<file path="src/rtl/mux_memoria_rr_param_pkg.sv">
// Shared constants for the N-channel registered mux: selection-mode encodings and default geometry.
package mux_memoria_rr_param_pkg;

  localparam logic MODE_SEL = 1'b0;
  localparam logic MODE_RR  = 1'b1;

  localparam int DEF_WIDTH = 2;
  localparam int DEF_N     = 4;
  localparam int DEF_SEL_W = 2;

endpackage

</file>
<file path="src/rtl/mux_memoria_rr_param_rr_arbiter_n.sv">
// Combinational round-robin arbiter: first requester at or after ptr, wrapping at N-1.
module mux_memoria_rr_param_rr_arbiter_n
  import mux_memoria_rr_param_pkg::*;
#(
  parameter int N     = DEF_N,
  parameter int SEL_W = DEF_SEL_W
) (
  input  logic [N-1:0]     req,
  input  logic [SEL_W-1:0] ptr,
  output logic [N-1:0]     gnt,
  output logic [SEL_W-1:0] gnt_idx
);

  localparam logic [SEL_W:0] NW = (SEL_W+1)'(N);

  logic [SEL_W:0] w_pos;
  logic           w_found;

  // Scan from the farthest offset back to ptr so the nearest requester is the last to write.
  always_comb begin
    gnt     = '0;
    gnt_idx = '0;
    w_found = 1'b0;
    w_pos   = '0;
    for (int k = N - 1; k >= 0; k--) begin
      w_pos = {1'b0, ptr} + (SEL_W+1)'(k);
      if (w_pos >= NW) w_pos = w_pos - NW;
      if (req[w_pos[SEL_W-1:0]]) begin
        gnt_idx = w_pos[SEL_W-1:0];
        w_found = 1'b1;
      end
    end
    for (int i = 0; i < N; i++) gnt[i] = w_found && (gnt_idx == SEL_W'(i));
  end

endmodule

</file>
<file path="src/rtl/mux_memoria_rr_param.sv">
// N-channel registered mux with output memory, valid/ready handshakes and
// external-selector or round-robin channel selection.
module mux_memoria_rr_param
  import mux_memoria_rr_param_pkg::*;
#(
  parameter int WIDTH = DEF_WIDTH,
  parameter int N     = DEF_N,
  parameter int SEL_W = DEF_SEL_W
) (
  input  logic               clk,
  input  logic               reset_L,
  input  logic               mode,
  input  logic [SEL_W-1:0]   selector,
  input  logic [N*WIDTH-1:0] data_in,
  input  logic [N-1:0]       valid_in,
  output logic [N-1:0]       ready_in,
  output logic [WIDTH-1:0]   data_out,
  output logic               valid_out,
  input  logic               ready_out,
  output logic [SEL_W-1:0]   sel_out,
  output logic               err_sel
);

  localparam int             NP = 1 << SEL_W;
  localparam logic [SEL_W:0] NW = (SEL_W+1)'(N);

  logic [WIDTH-1:0] r_data;
  logic             r_valid;
  logic [SEL_W-1:0] r_sel;
  logic             r_err;
  logic [SEL_W-1:0] r_rr_ptr;

  logic [NP-1:0]    w_vin_ext;
  logic             w_sel_ok;
  logic             w_sel_gnt;
  logic [N-1:0]     w_sel_oh;
  logic [N-1:0]     w_arb_gnt;
  logic [SEL_W-1:0] w_arb_idx;
  logic [N-1:0]     w_gnt_oh;
  logic [SEL_W-1:0] w_gnt_idx;
  logic             w_have;
  logic             w_space;
  logic             w_accept;
  logic [WIDTH-1:0] w_data;

  mux_memoria_rr_param_rr_arbiter_n #(.N(N), .SEL_W(SEL_W)) u_arb (
    .req     (valid_in),
    .ptr     (r_rr_ptr),
    .gnt     (w_arb_gnt),
    .gnt_idx (w_arb_idx)
  );

  // Padding lets an out-of-range selector index valid_in safely.
  assign w_vin_ext = NP'(valid_in);
  assign w_sel_ok  = ({1'b0, selector} < NW);
  assign w_sel_gnt = w_sel_ok && w_vin_ext[selector];

  always_comb begin
    w_sel_oh = '0;
    for (int i = 0; i < N; i++) w_sel_oh[i] = w_sel_gnt && (selector == SEL_W'(i));
  end

  assign w_gnt_oh  = (mode == MODE_RR) ? w_arb_gnt : w_sel_oh;
  assign w_gnt_idx = (mode == MODE_RR) ? w_arb_idx : selector;
  assign w_have    = |w_gnt_oh;
  assign w_space   = !r_valid || ready_out;
  assign w_accept  = w_space && w_have;
  assign ready_in  = (reset_L && w_accept) ? w_gnt_oh : '0;

  always_comb begin
    w_data = '0;
    for (int i = 0; i < N; i++)
      if (w_gnt_idx == SEL_W'(i)) w_data = data_in[i*WIDTH +: WIDTH];
  end

  always_ff @(posedge clk or negedge reset_L) begin
    if (!reset_L) begin
      r_data   <= '0;
      r_valid  <= 1'b0;
      r_sel    <= '0;
      r_err    <= 1'b0;
      r_rr_ptr <= '0;
    end else begin
      if (w_accept) begin
        r_data  <= w_data;
        r_sel   <= w_gnt_idx;
        r_valid <= 1'b1;
      end else if (ready_out) begin
        r_valid <= 1'b0;
      end
      if (w_accept && (mode == MODE_RR))
        r_rr_ptr <= (w_gnt_idx == SEL_W'(N - 1)) ? '0 : w_gnt_idx + 1'b1;
      r_err <= (mode == MODE_SEL) && !w_sel_ok && (|valid_in);
    end
  end

  assign data_out  = r_data;
  assign valid_out = r_valid;
  assign sel_out   = r_sel;
  assign err_sel   = r_err;

endmodule

</file>
<file path="config.mk">
export PLATFORM = ihp-sg13g2
export DESIGN_NAME = mux_memoria_rr_param
export DESIGN_NICKNAME = d
export VERILOG_FILES = /design/src/rtl/mux_memoria_rr_param_pkg.sv /design/src/rtl/mux_memoria_rr_param_rr_arbiter_n.sv /design/src/rtl/mux_memoria_rr_param.sv
export SDC_FILE = /design/constraint.sdc
export NUM_CORES = 1
export LEC_CHECK = 0
export BUFFER_PORTS_ARGS = -buffer_cell sg13g2_buf_2
export CORE_AREA = 17 17 80 83
export DETAILED_ROUTE_END_ITERATION = 8
export DIE_AREA = 0 0 97 100
export GPL_ROUTABILITY_DRIVEN = 0
export PLACE_DENSITY = 0.61
export SYNTH_ARGS = -nofsm -noshare
export SYNTH_HDL_FRONTEND = slang
export SYNTH_SLANG_ARGS = --single-unit
</file>
<file path="constraint.sdc">
create_clock -name clk -period 3.55 [get_ports clk]
set_input_delay 0.5325 -clock clk [delete_from_list [all_inputs] [get_ports clk]]
set_output_delay 0.5325 -clock clk [all_outputs]
set_load 0.005 [all_outputs]
</file>
==> flow_summary.json, run 1 <==
{
  "status": "completed",
  "tightest_slew_ns": 0.1670,
  "fill_cells": 255,
  "drv_fanout": 0,
  "crit_start": "valid_in[2]",
  "setup_tns_ns": 0,
  "regArea_um2": 342.9,
  "cts_buffer_depth": 2,
  "core_area_um2": 3774,
  "synthCells": 93,
  "wirelength_um": 2727,
  "synth_area_um2": 1248,
  "placementRows": 16,
  "max_slew_margin_pct": 93.34,
  "multi_input_area_um2": 787.4,
  "max_freq_mhz": 496.5,
  "cp_data_arrival_time_ns": 1.48,
  "drtIter0Drc": 49,
  "finalHoldViolCount": 0,
  "cts.sinks": 7,
  "wl_per_cell_um": 22.35,
  "tapCellCount": 0,
  "crit_required_ns": 3.02,
  "worstPathMaxFanout": 7,
  "ant_nets": 0,
  "via_count": 716,
  "finalCritPeriodShare_pct": 56.73,
  "powerDensity_nw_per_um2": 212.3,
  "htreeDepth": 1,
  "maxCapViolCount": 0,
  "initial_core_util_pct": 33.08,
  "synthesis.nets": 111,
  "reg2reg_from": "r_rr_ptr[1]",
  "cts_buffers": 3,
  "placed_cells": 118,
  "setup_ws_ns": 1.536,
  "cp-start-kind": "input pin",
  "stdcell_area_um2": 1481,
  "hold_path_class": "reg2reg",
  "ios": 28,
  "fin_nets": 141,
  "clk_pin_slew_ns": 0.04,
  "leakage_nw": 148.0,
  "dr.pass1.iters": 3,
  "dieArea_um2": 9700,
  "rsz0062_at_grt": "no",
  "grt_pass1_wl_um": 4651,
  "antenna_cells": 0,
  "hpwl_um": 2334,
  "numPortBuffers": 26,
  "drt-vias-per-instance": 5.869,
  "layout-drive-gt1-share_pct": 27.87,
  "clk_latency_ns": 0.15,
  "track_usage_pct": 4.357,
  "gr-total-overflow": 0,
  "drc": 0,
  "layout_commonest_cell": "buf_2",
  "setup_viol": 0,
  "placed_cell_area_um2": 1448,
  "grt_max_degree": 9,
  "dp_slack_ns": 1.544,
  "endpoint_kind": "primary output",
  "die_y_um": 100,
  "synth_cell_types": 27,
  "cts_setup_buffers": 0,
  "final_max_slew_viol_count": 0,
  "postCtsResizedCells": 0,
  "finClkSkew_ns": 0.001203,
  "yosysSeqAreaShare_pct": 27.47,
  "syn_avg_cell_area_um2": 13.42,
  "period_minus_slack_ns": 2.014,
  "yosysWarnings": 1,
  "crit_type": "in2out",
  "cts_hold_buf": 0,
  "grt_pass1_vias": 776,
  "finalNonFillerCells": 122,
  "cts_root_buf": "buf_2",
  "final_util_pct": 39.23,
  "cts_tree": "built",
  "holdCritStartpoint": "data_out[1]",
  "layout_common_cells": "buf_2 (29), nand2_1 (10), o21ai_1 (9)",
  "synth_seq_cells": 7,
  "area_growth_syn_to_layout_pct": 18.60,
  "antenna_found_initial": 0,
  "die_width_um": 97,
  "peakVddDrop_mv": 1.167
}
==> stage by stage <==
step	hold slack [ns]	power, mW
CTS	0.2975	0.3168
finish	0.2888	0.3143
global placement	0.2771	0.2805
detailed placement	0.2845	0.2823
global route	0.3181	0.3370
floorplan	0.2699	0.2447
==> layout make-up <==
class	count	area share, %
multi-input cells	72	53.19
flip-flops and latches	7	23.16
repair buffers	31	18.38
inverters	7	2.574
clock buffers	3	1.838
tie cells	1	0.4902
clock inverters	1	0.3676
==> kinds of logic (layout without fill, tap and decap cells) <==
kind of cell | after synthesis | after routing | synth area share, %
buf+inv | 13 | 42 | 8.867
compound gates | 23 | 23 | 19.47
other cells | 1 | 1 | 0.5814
mux | 8 | 8 | 13.81
simple gates | 40 | 40 | 28.64
xor+xnor | 1 | 1 | 1.163
flops | 7 | 7 | 27.47
==> routing by layer <==
layer	vias up	GRT usage (%)	share of wire (%)	routed length, um
Metal3	8	7.026	50	1362
Metal1	385	-	-	-
Metal4	0	0	0.70	19
Metal5	-	0	0	0
Metal2	323	10.97	49	1344
==> path summary, 6_finish.rpt <==
| check | to | slack [ns] | depth (start not counted) |
|---|---|---|---|
| worst max-delay path | ready_in[0] | 1.54 | 9 |
| worst min-delay path | data_out[1] | 0.29 | 2 |
| worst max register to register | data_out[0] | 2.12 | 7 |
| worst min register to register | data_out[1] | 0.29 | 2 |
| max in group asynchronous | data_out[1] | 2.89 | 1 |
| min in group asynchronous | r_rr_ptr[0] | 0.64 | 1 |
==> flip-flops by register name, indices dropped and copies added (netlist names) <==
name	flops
data_out	2
sel_out	2
r_rr_ptr	2
valid_out	1
==> cell usage after synthesis, drive strengths merged <==
| cell | instances | area, um2 |
|---|---|---|
| nor3 | 1 | 9.072 |
| a22oi | 2 | 21.70 |
| mux2 | 7 | 134.3 |
| xnor2 | 1 | 14.52 |
| or4 | 1 | 14.52 |
| nand2 | 10 | 72.58 |
| nor2 | 5 | 36.29 |
| nand2b | 5 | 45.36 |
| nor2b | 6 | 58.06 |
| dfrbpq | 7 | 342.9 |
| o21ai | 9 | 81.65 |
| a21o | 4 | 50.80 |
| tielo | 1 | 7.258 |
| nand4 | 1 | 10.89 |
| and3 | 1 | 12.70 |
| nand3 | 5 | 45.36 |
| or2 | 1 | 9.072 |
| inv | 7 | 38.10 |
| a21oi | 5 | 45.36 |
| buf | 6 | 72.58 |
| mux4 | 1 | 38.10 |
| a221oi | 3 | 43.55 |
| and2 | 2 | 18.14 |
| nand3b | 2 | 25.40 |
==> report_power, final <==
part	total (mW)	switching, mW	internal, mW
clock network	0.0344	0.0168	0.0175
registers	0.156	0.0146	0.141
logic	0.124	0.0556	0.0684
==> critical path, cell delays in order <==
cell and delay, ns:
buf_2 0.10, nor2b_1 0.12, o21ai_1 0.08, nand3_1 0.08, buf_1 0.17, and2_1 0.13, nand3b_1 0.09, a21oi_1 0.09
buf_2 0.10
No activity file was read; power rests on OpenSTA's default activity.
==> run 2, diff against run 1 <==
PLACE_DENSITY = 0.63   (was 0.61)
clock period = 1.85 ns   (was 3.55 ns; I/O delays follow)
==> flow_summary.json, run 2 (synthesis results as in run 1) <==
{
  "critical_path.top_delay_family": "compound AO/OA/AOI/OAI gates",
  "cp_data_arrival_time_ns": 1.35,
  "initial_core_util_pct": 33.08,
  "top_layer_used": "Metal4",
  "crit_required_ns": 1.57,
  "wirelength_um": 2748,
  "layout_commonest_cell": "buf_2",
  "wl_per_cell_um": 22.52,
  "cts_hold_buf": 0,
  "setup_tns_ns": 0,
  "drc": 0,
  "track_usage_pct": 4.268,
  "tapCellCount": 0,
  "clk_latency_ns": 0.15,
  "cts_root_buf": "buf_2",
  "drtIter0Drc": 38,
  "postCtsResizedCells": 0,
  "cp-start-kind": "flip-flop",
  "dieArea_um2": 9700,
  "worstPathMaxFanout": 6,
  "drv_fanout": 0,
  "antenna_found_initial": 0,
  "ant_nets": 0,
  "antenna_cells": 0,
  "ios": 28,
  "grt_pass1_wl_um": 4478,
  "hpwl_um": 2303,
  "max_stage_delay_ns": 0.34,
  "gr-total-overflow": 0,
  "setup_viol": 0,
  "finalHoldViolCount": 0,
  "dr_wl_metal3_um": 1248,
  "maxCapViolCount": 0,
  "powerDensity_nw_per_um2": 409.8,
  "core_area_um2": 3774,
  "htreeDepth": 1,
  "cts_buffer_depth": 2,
  "rsz0062_at_grt": "no",
  "crit_type": "reg2out",
  "via_count": 699,
  "max_freq_mhz": 615.3,
  "leakage_nw": 147.2,
  "finalCritPeriodShare_pct": 87.86,
  "die_y_um": 100,
  "area_growth_syn_to_layout_pct": 18.60,
  "die_width_um": 97,
  "max_slew_margin_pct": 83.98,
  "fin_nets": 141,
  "cts_setup_buffers": 0,
  "dr.pass1.iters": 4,
  "numPortBuffers": 26,
  "cts.sinks": 7,
  "peakVddDrop_mv": 1.231,
  "hold_path_class": "reg2reg",
  "layout_common_cells": "buf_2 (29), nand2_1 (10), o21ai_1 (9)",
  "cts_tree": "built",
  "crit_chain": "nor2b_2 -> a21o_1 -> a221oi_1 -> nand2_1 -> o21ai_1 -> nor2b_1 -> buf_2",
  "finClkSkew_ns": 0.003926,
  "wl_metal4_um": 17,
  "endpoint_kind": "primary output",
  "period_minus_slack_ns": 1.625,
  "clk_pin_slew_ns": 0.05,
  "grt_max_degree": 9,
  "tightest_slew_ns": 0.4017,
  "placementRows": 16,
  "metal2_length_um": 1482,
  "final_max_slew_viol_count": 0,
  "crit_path_top_delay_cell": "a221oi_1",
  "drt-vias-per-instance": 5.730,
  "hold_slack_ns": 0.2892,
  "grt_pass1_vias": 749,
  "cts_buffers": 3,
  "layout-drive-gt1-share_pct": 27.87,
  "status": "completed",
  "cp_num_buf_inv": 1
}
[run 2: cell counts in the layout (fill, tap and decap cells not counted)]
No cell type changed its count.
[run 2: final cells by class]
| class | count | area, um2 |
|---|---|---|
| Inverter | 7 | 38.10 |
| Timing Repair Buffer | 31 | 272.2 |
| Fill cell | 260 | 2293 |
| Sequential cell | 7 | 342.9 |
| Multi-Input combinational cell | 72 | 787.4 |
| Tie cell | 1 | 7.258 |
| Clock buffer | 3 | 27.22 |
| Clock inverter | 1 | 5.443 |
[run 2: per-layer routing]
layer	track usage (%)	up-vias
Metal1	-	385
Metal2	10.66	308
Metal3	6.950	6
Metal4	0	0
Metal5	0	-
[run 2: worst register-to-register path, stage by stage (launching register included)]
cell and delay, ns:
dfrbpq_1 0.22, nor2b_2 0.11, a21o_1 0.11, a221oi_1 0.34
buf_1 0.23, mux2_2 0.21, o21ai_1 0.10, o21ai_1 0.07
[run 2: report_power, final]
part | switching [mW] | total (mW) | internal [mW]
registers | 0.0276 | 0.299 | 0.271
logic | 0.110 | 0.241 | 0.132
clock network | 0.0331 | 0.0668 | 0.0336
[run 2: worst paths after layout]
| check | startpoint | end | slack, ns | cells after the start |
|---|---|---|---|---|
| min | data_out[1] | data_out[1] | 0.29 | 2 |
| min reg2reg | data_out[1] | data_out[1] | 0.29 | 2 |
| min in group asynchronous | reset_L | data_out[1] | 0.38 | 1 |
| max in group asynchronous | reset_L | r_rr_ptr[1] | 1.44 | 1 |
| max reg2reg | r_rr_ptr[1] | data_out[1] | 0.36 | 7 |
| max | r_rr_ptr[1] | ready_in[3] | 0.22 | 7 |
[run 2: per-stage QoR]
step           power [mW]  cell area [um2]  utilization [%]  setup WS, ns  std cells
3_5_place_dp       0.5453             1448            38.37        0.2755        118
5_1_grt            0.6493             1481            39.23       0.08461        122
2_1_floorplan      0.4696             1248                -        0.6349         93
4_1_cts            0.6118             1481            39.23        0.2279        122
6_report           0.6067             1481            39.23        0.2247        122
3_3_place_gp       0.5389             1448            38.37        0.2842        118
==> run 3, diff against run 2 <==
CELL_PAD_IN_SITES_DETAIL_PLACEMENT = 1   (was unset)
CELL_PAD_IN_SITES_GLOBAL_PLACEMENT = 2   (was unset)
CORE_AREA = 17 17 81 84   (was 17 17 80 83)
DIE_AREA = 0 0 98 101   (was 0 0 97 100)
PLACE_DENSITY = 0.89   (was 0.63)
clock period = 1.87 ns   (was 1.85 ns; I/O delays follow)
==> flow_summary.json, run 3 (synthesis results as in run 1) <==
{
  "finalPower_mw": 0.6085,
  "period_minus_slack_ns": 1.685,
  "antenna_cells": 0,
  "clk_pin_slew_ns": 0.04,
  "cts_buffers": 3,
  "area_growth_syn_to_layout_pct": 19.19,
  "worstPathMaxFanout": 7,
  "fill_cells": 327,
  "drv_fanout": 0,
  "swShare_pct": 28.61,
  "core_area_um2": 4072,
  "cp-start-kind": "flip-flop",
  "dieArea_um2": 9898,
  "dp_slack_ns": 0.2954,
  "cts.sinks": 7,
  "setup_viol": 0,
  "regArea_um2": 342.9,
  "tapCellCount": 0,
  "holdCritStartpoint": "data_out[1]",
  "critical_path.top_delay_family": "compound AO/OA/AOI/OAI gates",
  "crit_chain": "nor2b_2 -> a21o_1 -> a221oi_1 -> nand2_1 -> o21ai_1 -> nor2b_1 -> buf_2",
  "cts_buffer_depth": 2,
  "placed_cells": 119,
  "reg2reg_from": "r_rr_ptr[1]",
  "track_usage_pct": 4.407,
  "die_width_um": 98,
  "dr.pass1.iters": 4,
  "setup_ws_ns": 0.1854,
  "gr-total-overflow": 0,
  "grt_pass1_vias": 745,
  "via_count": 693,
  "p_int_mw": 0.4343,
  "drc": 0,
  "multi_input_area_um2": 787.4,
  "die_y_um": 101,
  "maxCapViolCount": 0,
  "postCtsResizedCells": 0,
  "grt_pass1_wl_um": 4838,
  "max_stage_delay_ns": 0.36,
  "rrSetupSlack_ns": 0.36,
  "fin_nets": 142,
  "finClkSkew_ns": 0.0001106,
  "comb_power_share_pct": 39.9,
  "drtIter0Drc": 64,
  "rsz0062_at_grt": "no",
  "crit_required_ns": 1.59,
  "initial_core_util_pct": 30.66,
  "crit_type": "reg2out",
  "layout_commonest_cell": "buf_2",
  "layout-drive-gt1-share_pct": 27.64,
  "antenna_found_initial": 0,
  "finalHoldViolCount": 0,
  "crit_path_top_delay_cell": "a221oi_1",
  "seq_power_share_pct": 48.8,
  "p_switching_mw": 0.1741,
  "hold_slack_ns": 0.2870,
  "finalCritPeriodShare_pct": 90.09,
  "leakage_nw": 153.3,
  "cts_setup_buffers": 0,
  "cts_tree": "built",
  "grt_max_degree": 9,
  "cts_hold_buf": 0,
  "drt-vias-per-instance": 5.634,
  "setup_tns_ns": 0,
  "cp_num_buf_inv": 1,
  "tightest_slew_ns": 0.4315,
  "max_slew_margin_pct": 82.79,
  "peakVddDrop_mv": 1.309,
  "endpoint_kind": "primary output",
  "wirelength_um": 2983,
  "hold_path_class": "reg2reg",
  "status": "completed",
  "wl_per_cell_um": 24.25,
  "ios": 28,
  "max_freq_mhz": 593.6,
  "finalNonFillerCells": 123,
  "hpwl_um": 2566,
  "layout_common_cells": "buf_2 (29), nand2_1 (10), o21ai_1 (9)",
  "cts_root_buf": "buf_2",
  "ant_nets": 0,
  "htreeDepth": 1,
  "final_max_slew_viol_count": 0,
  "powerDensity_nw_per_um2": 409.0,
  "numPortBuffers": 26,
  "crit_start": "r_rr_ptr[1]",
  "cp_data_arrival_time_ns": 1.40,
  "clk_latency_ns": 0.15,
  "pwr-share-clk_pct": 11.2,
  "placementRows": 17
}
==> run 3: cell types whose count changed in the layout (fill, tap and decap cells not counted) <==
cell   previous run  this run
buf_1             5         6
==> run 3: layout make-up <==
cell class / instances / share of cell area (%)
multi-input cells: 72 / 52.93
tie cells: 1 / 0.4878
repair buffers: 32 / 18.78
flip-flops and latches: 7 / 23.05
inverters: 7 / 2.561
clock inverters: 1 / 0.3659
clock buffers: 3 / 1.829
==> run 3: final timing paths <==
kind	end	cells past startpoint
hold reg to reg	data_out[1]	2
max in group asynchronous	sel_out[1]	1
setup / recovery	ready_in[3]	7
setup reg to reg	data_out[0]	6
hold / removal	data_out[1]	2
min in group asynchronous	valid_out	1
==> run 3: metal layers <==
layer / GRT usage, % / wire, um / vias up
Metal5: 0 / 0 / -
Metal4: 0 / 41 / 0
Metal3: 5.624 / 1128 / 7
Metal2: 12.79 / 1813 / 301
Metal1: - / - / 385
==> run 3: power groups by stage <==
| stage | clock network, mW | registers (mW) | logic (mW) |
|---|---|---|---|
| final | 0.0683 | 0.297 | 0.243 |
| after global routing | 0.0738 | 0.305 | 0.275 |
| after CTS | 0.0687 | 0.299 | 0.245 |
| after detailed placement | 0 | 0.300 | 0.244 |
| after global placement | 0 | 0.297 | 0.237 |
| after floorplan | 0 | 0.292 | 0.173 |
==> run 3: through the flow <==
stage / cell area, um2 / util [%]
after detailed placement: 1455 / 35.74
final: 1488 / 36.54
after floorplan: 1248 / -
after global placement: 1455 / 35.74
after global routing: 1488 / 36.54
after CTS: 1488 / 36.54
==> run 3: worst register-to-register path: cells and delay by family, from the launching register on <==
family | cells | stage delay [ns]
mux | 2 | 0.41
flops | 1 | 0.23
compound gates | 3 | 0.61
simple gates | 1 | 0.11
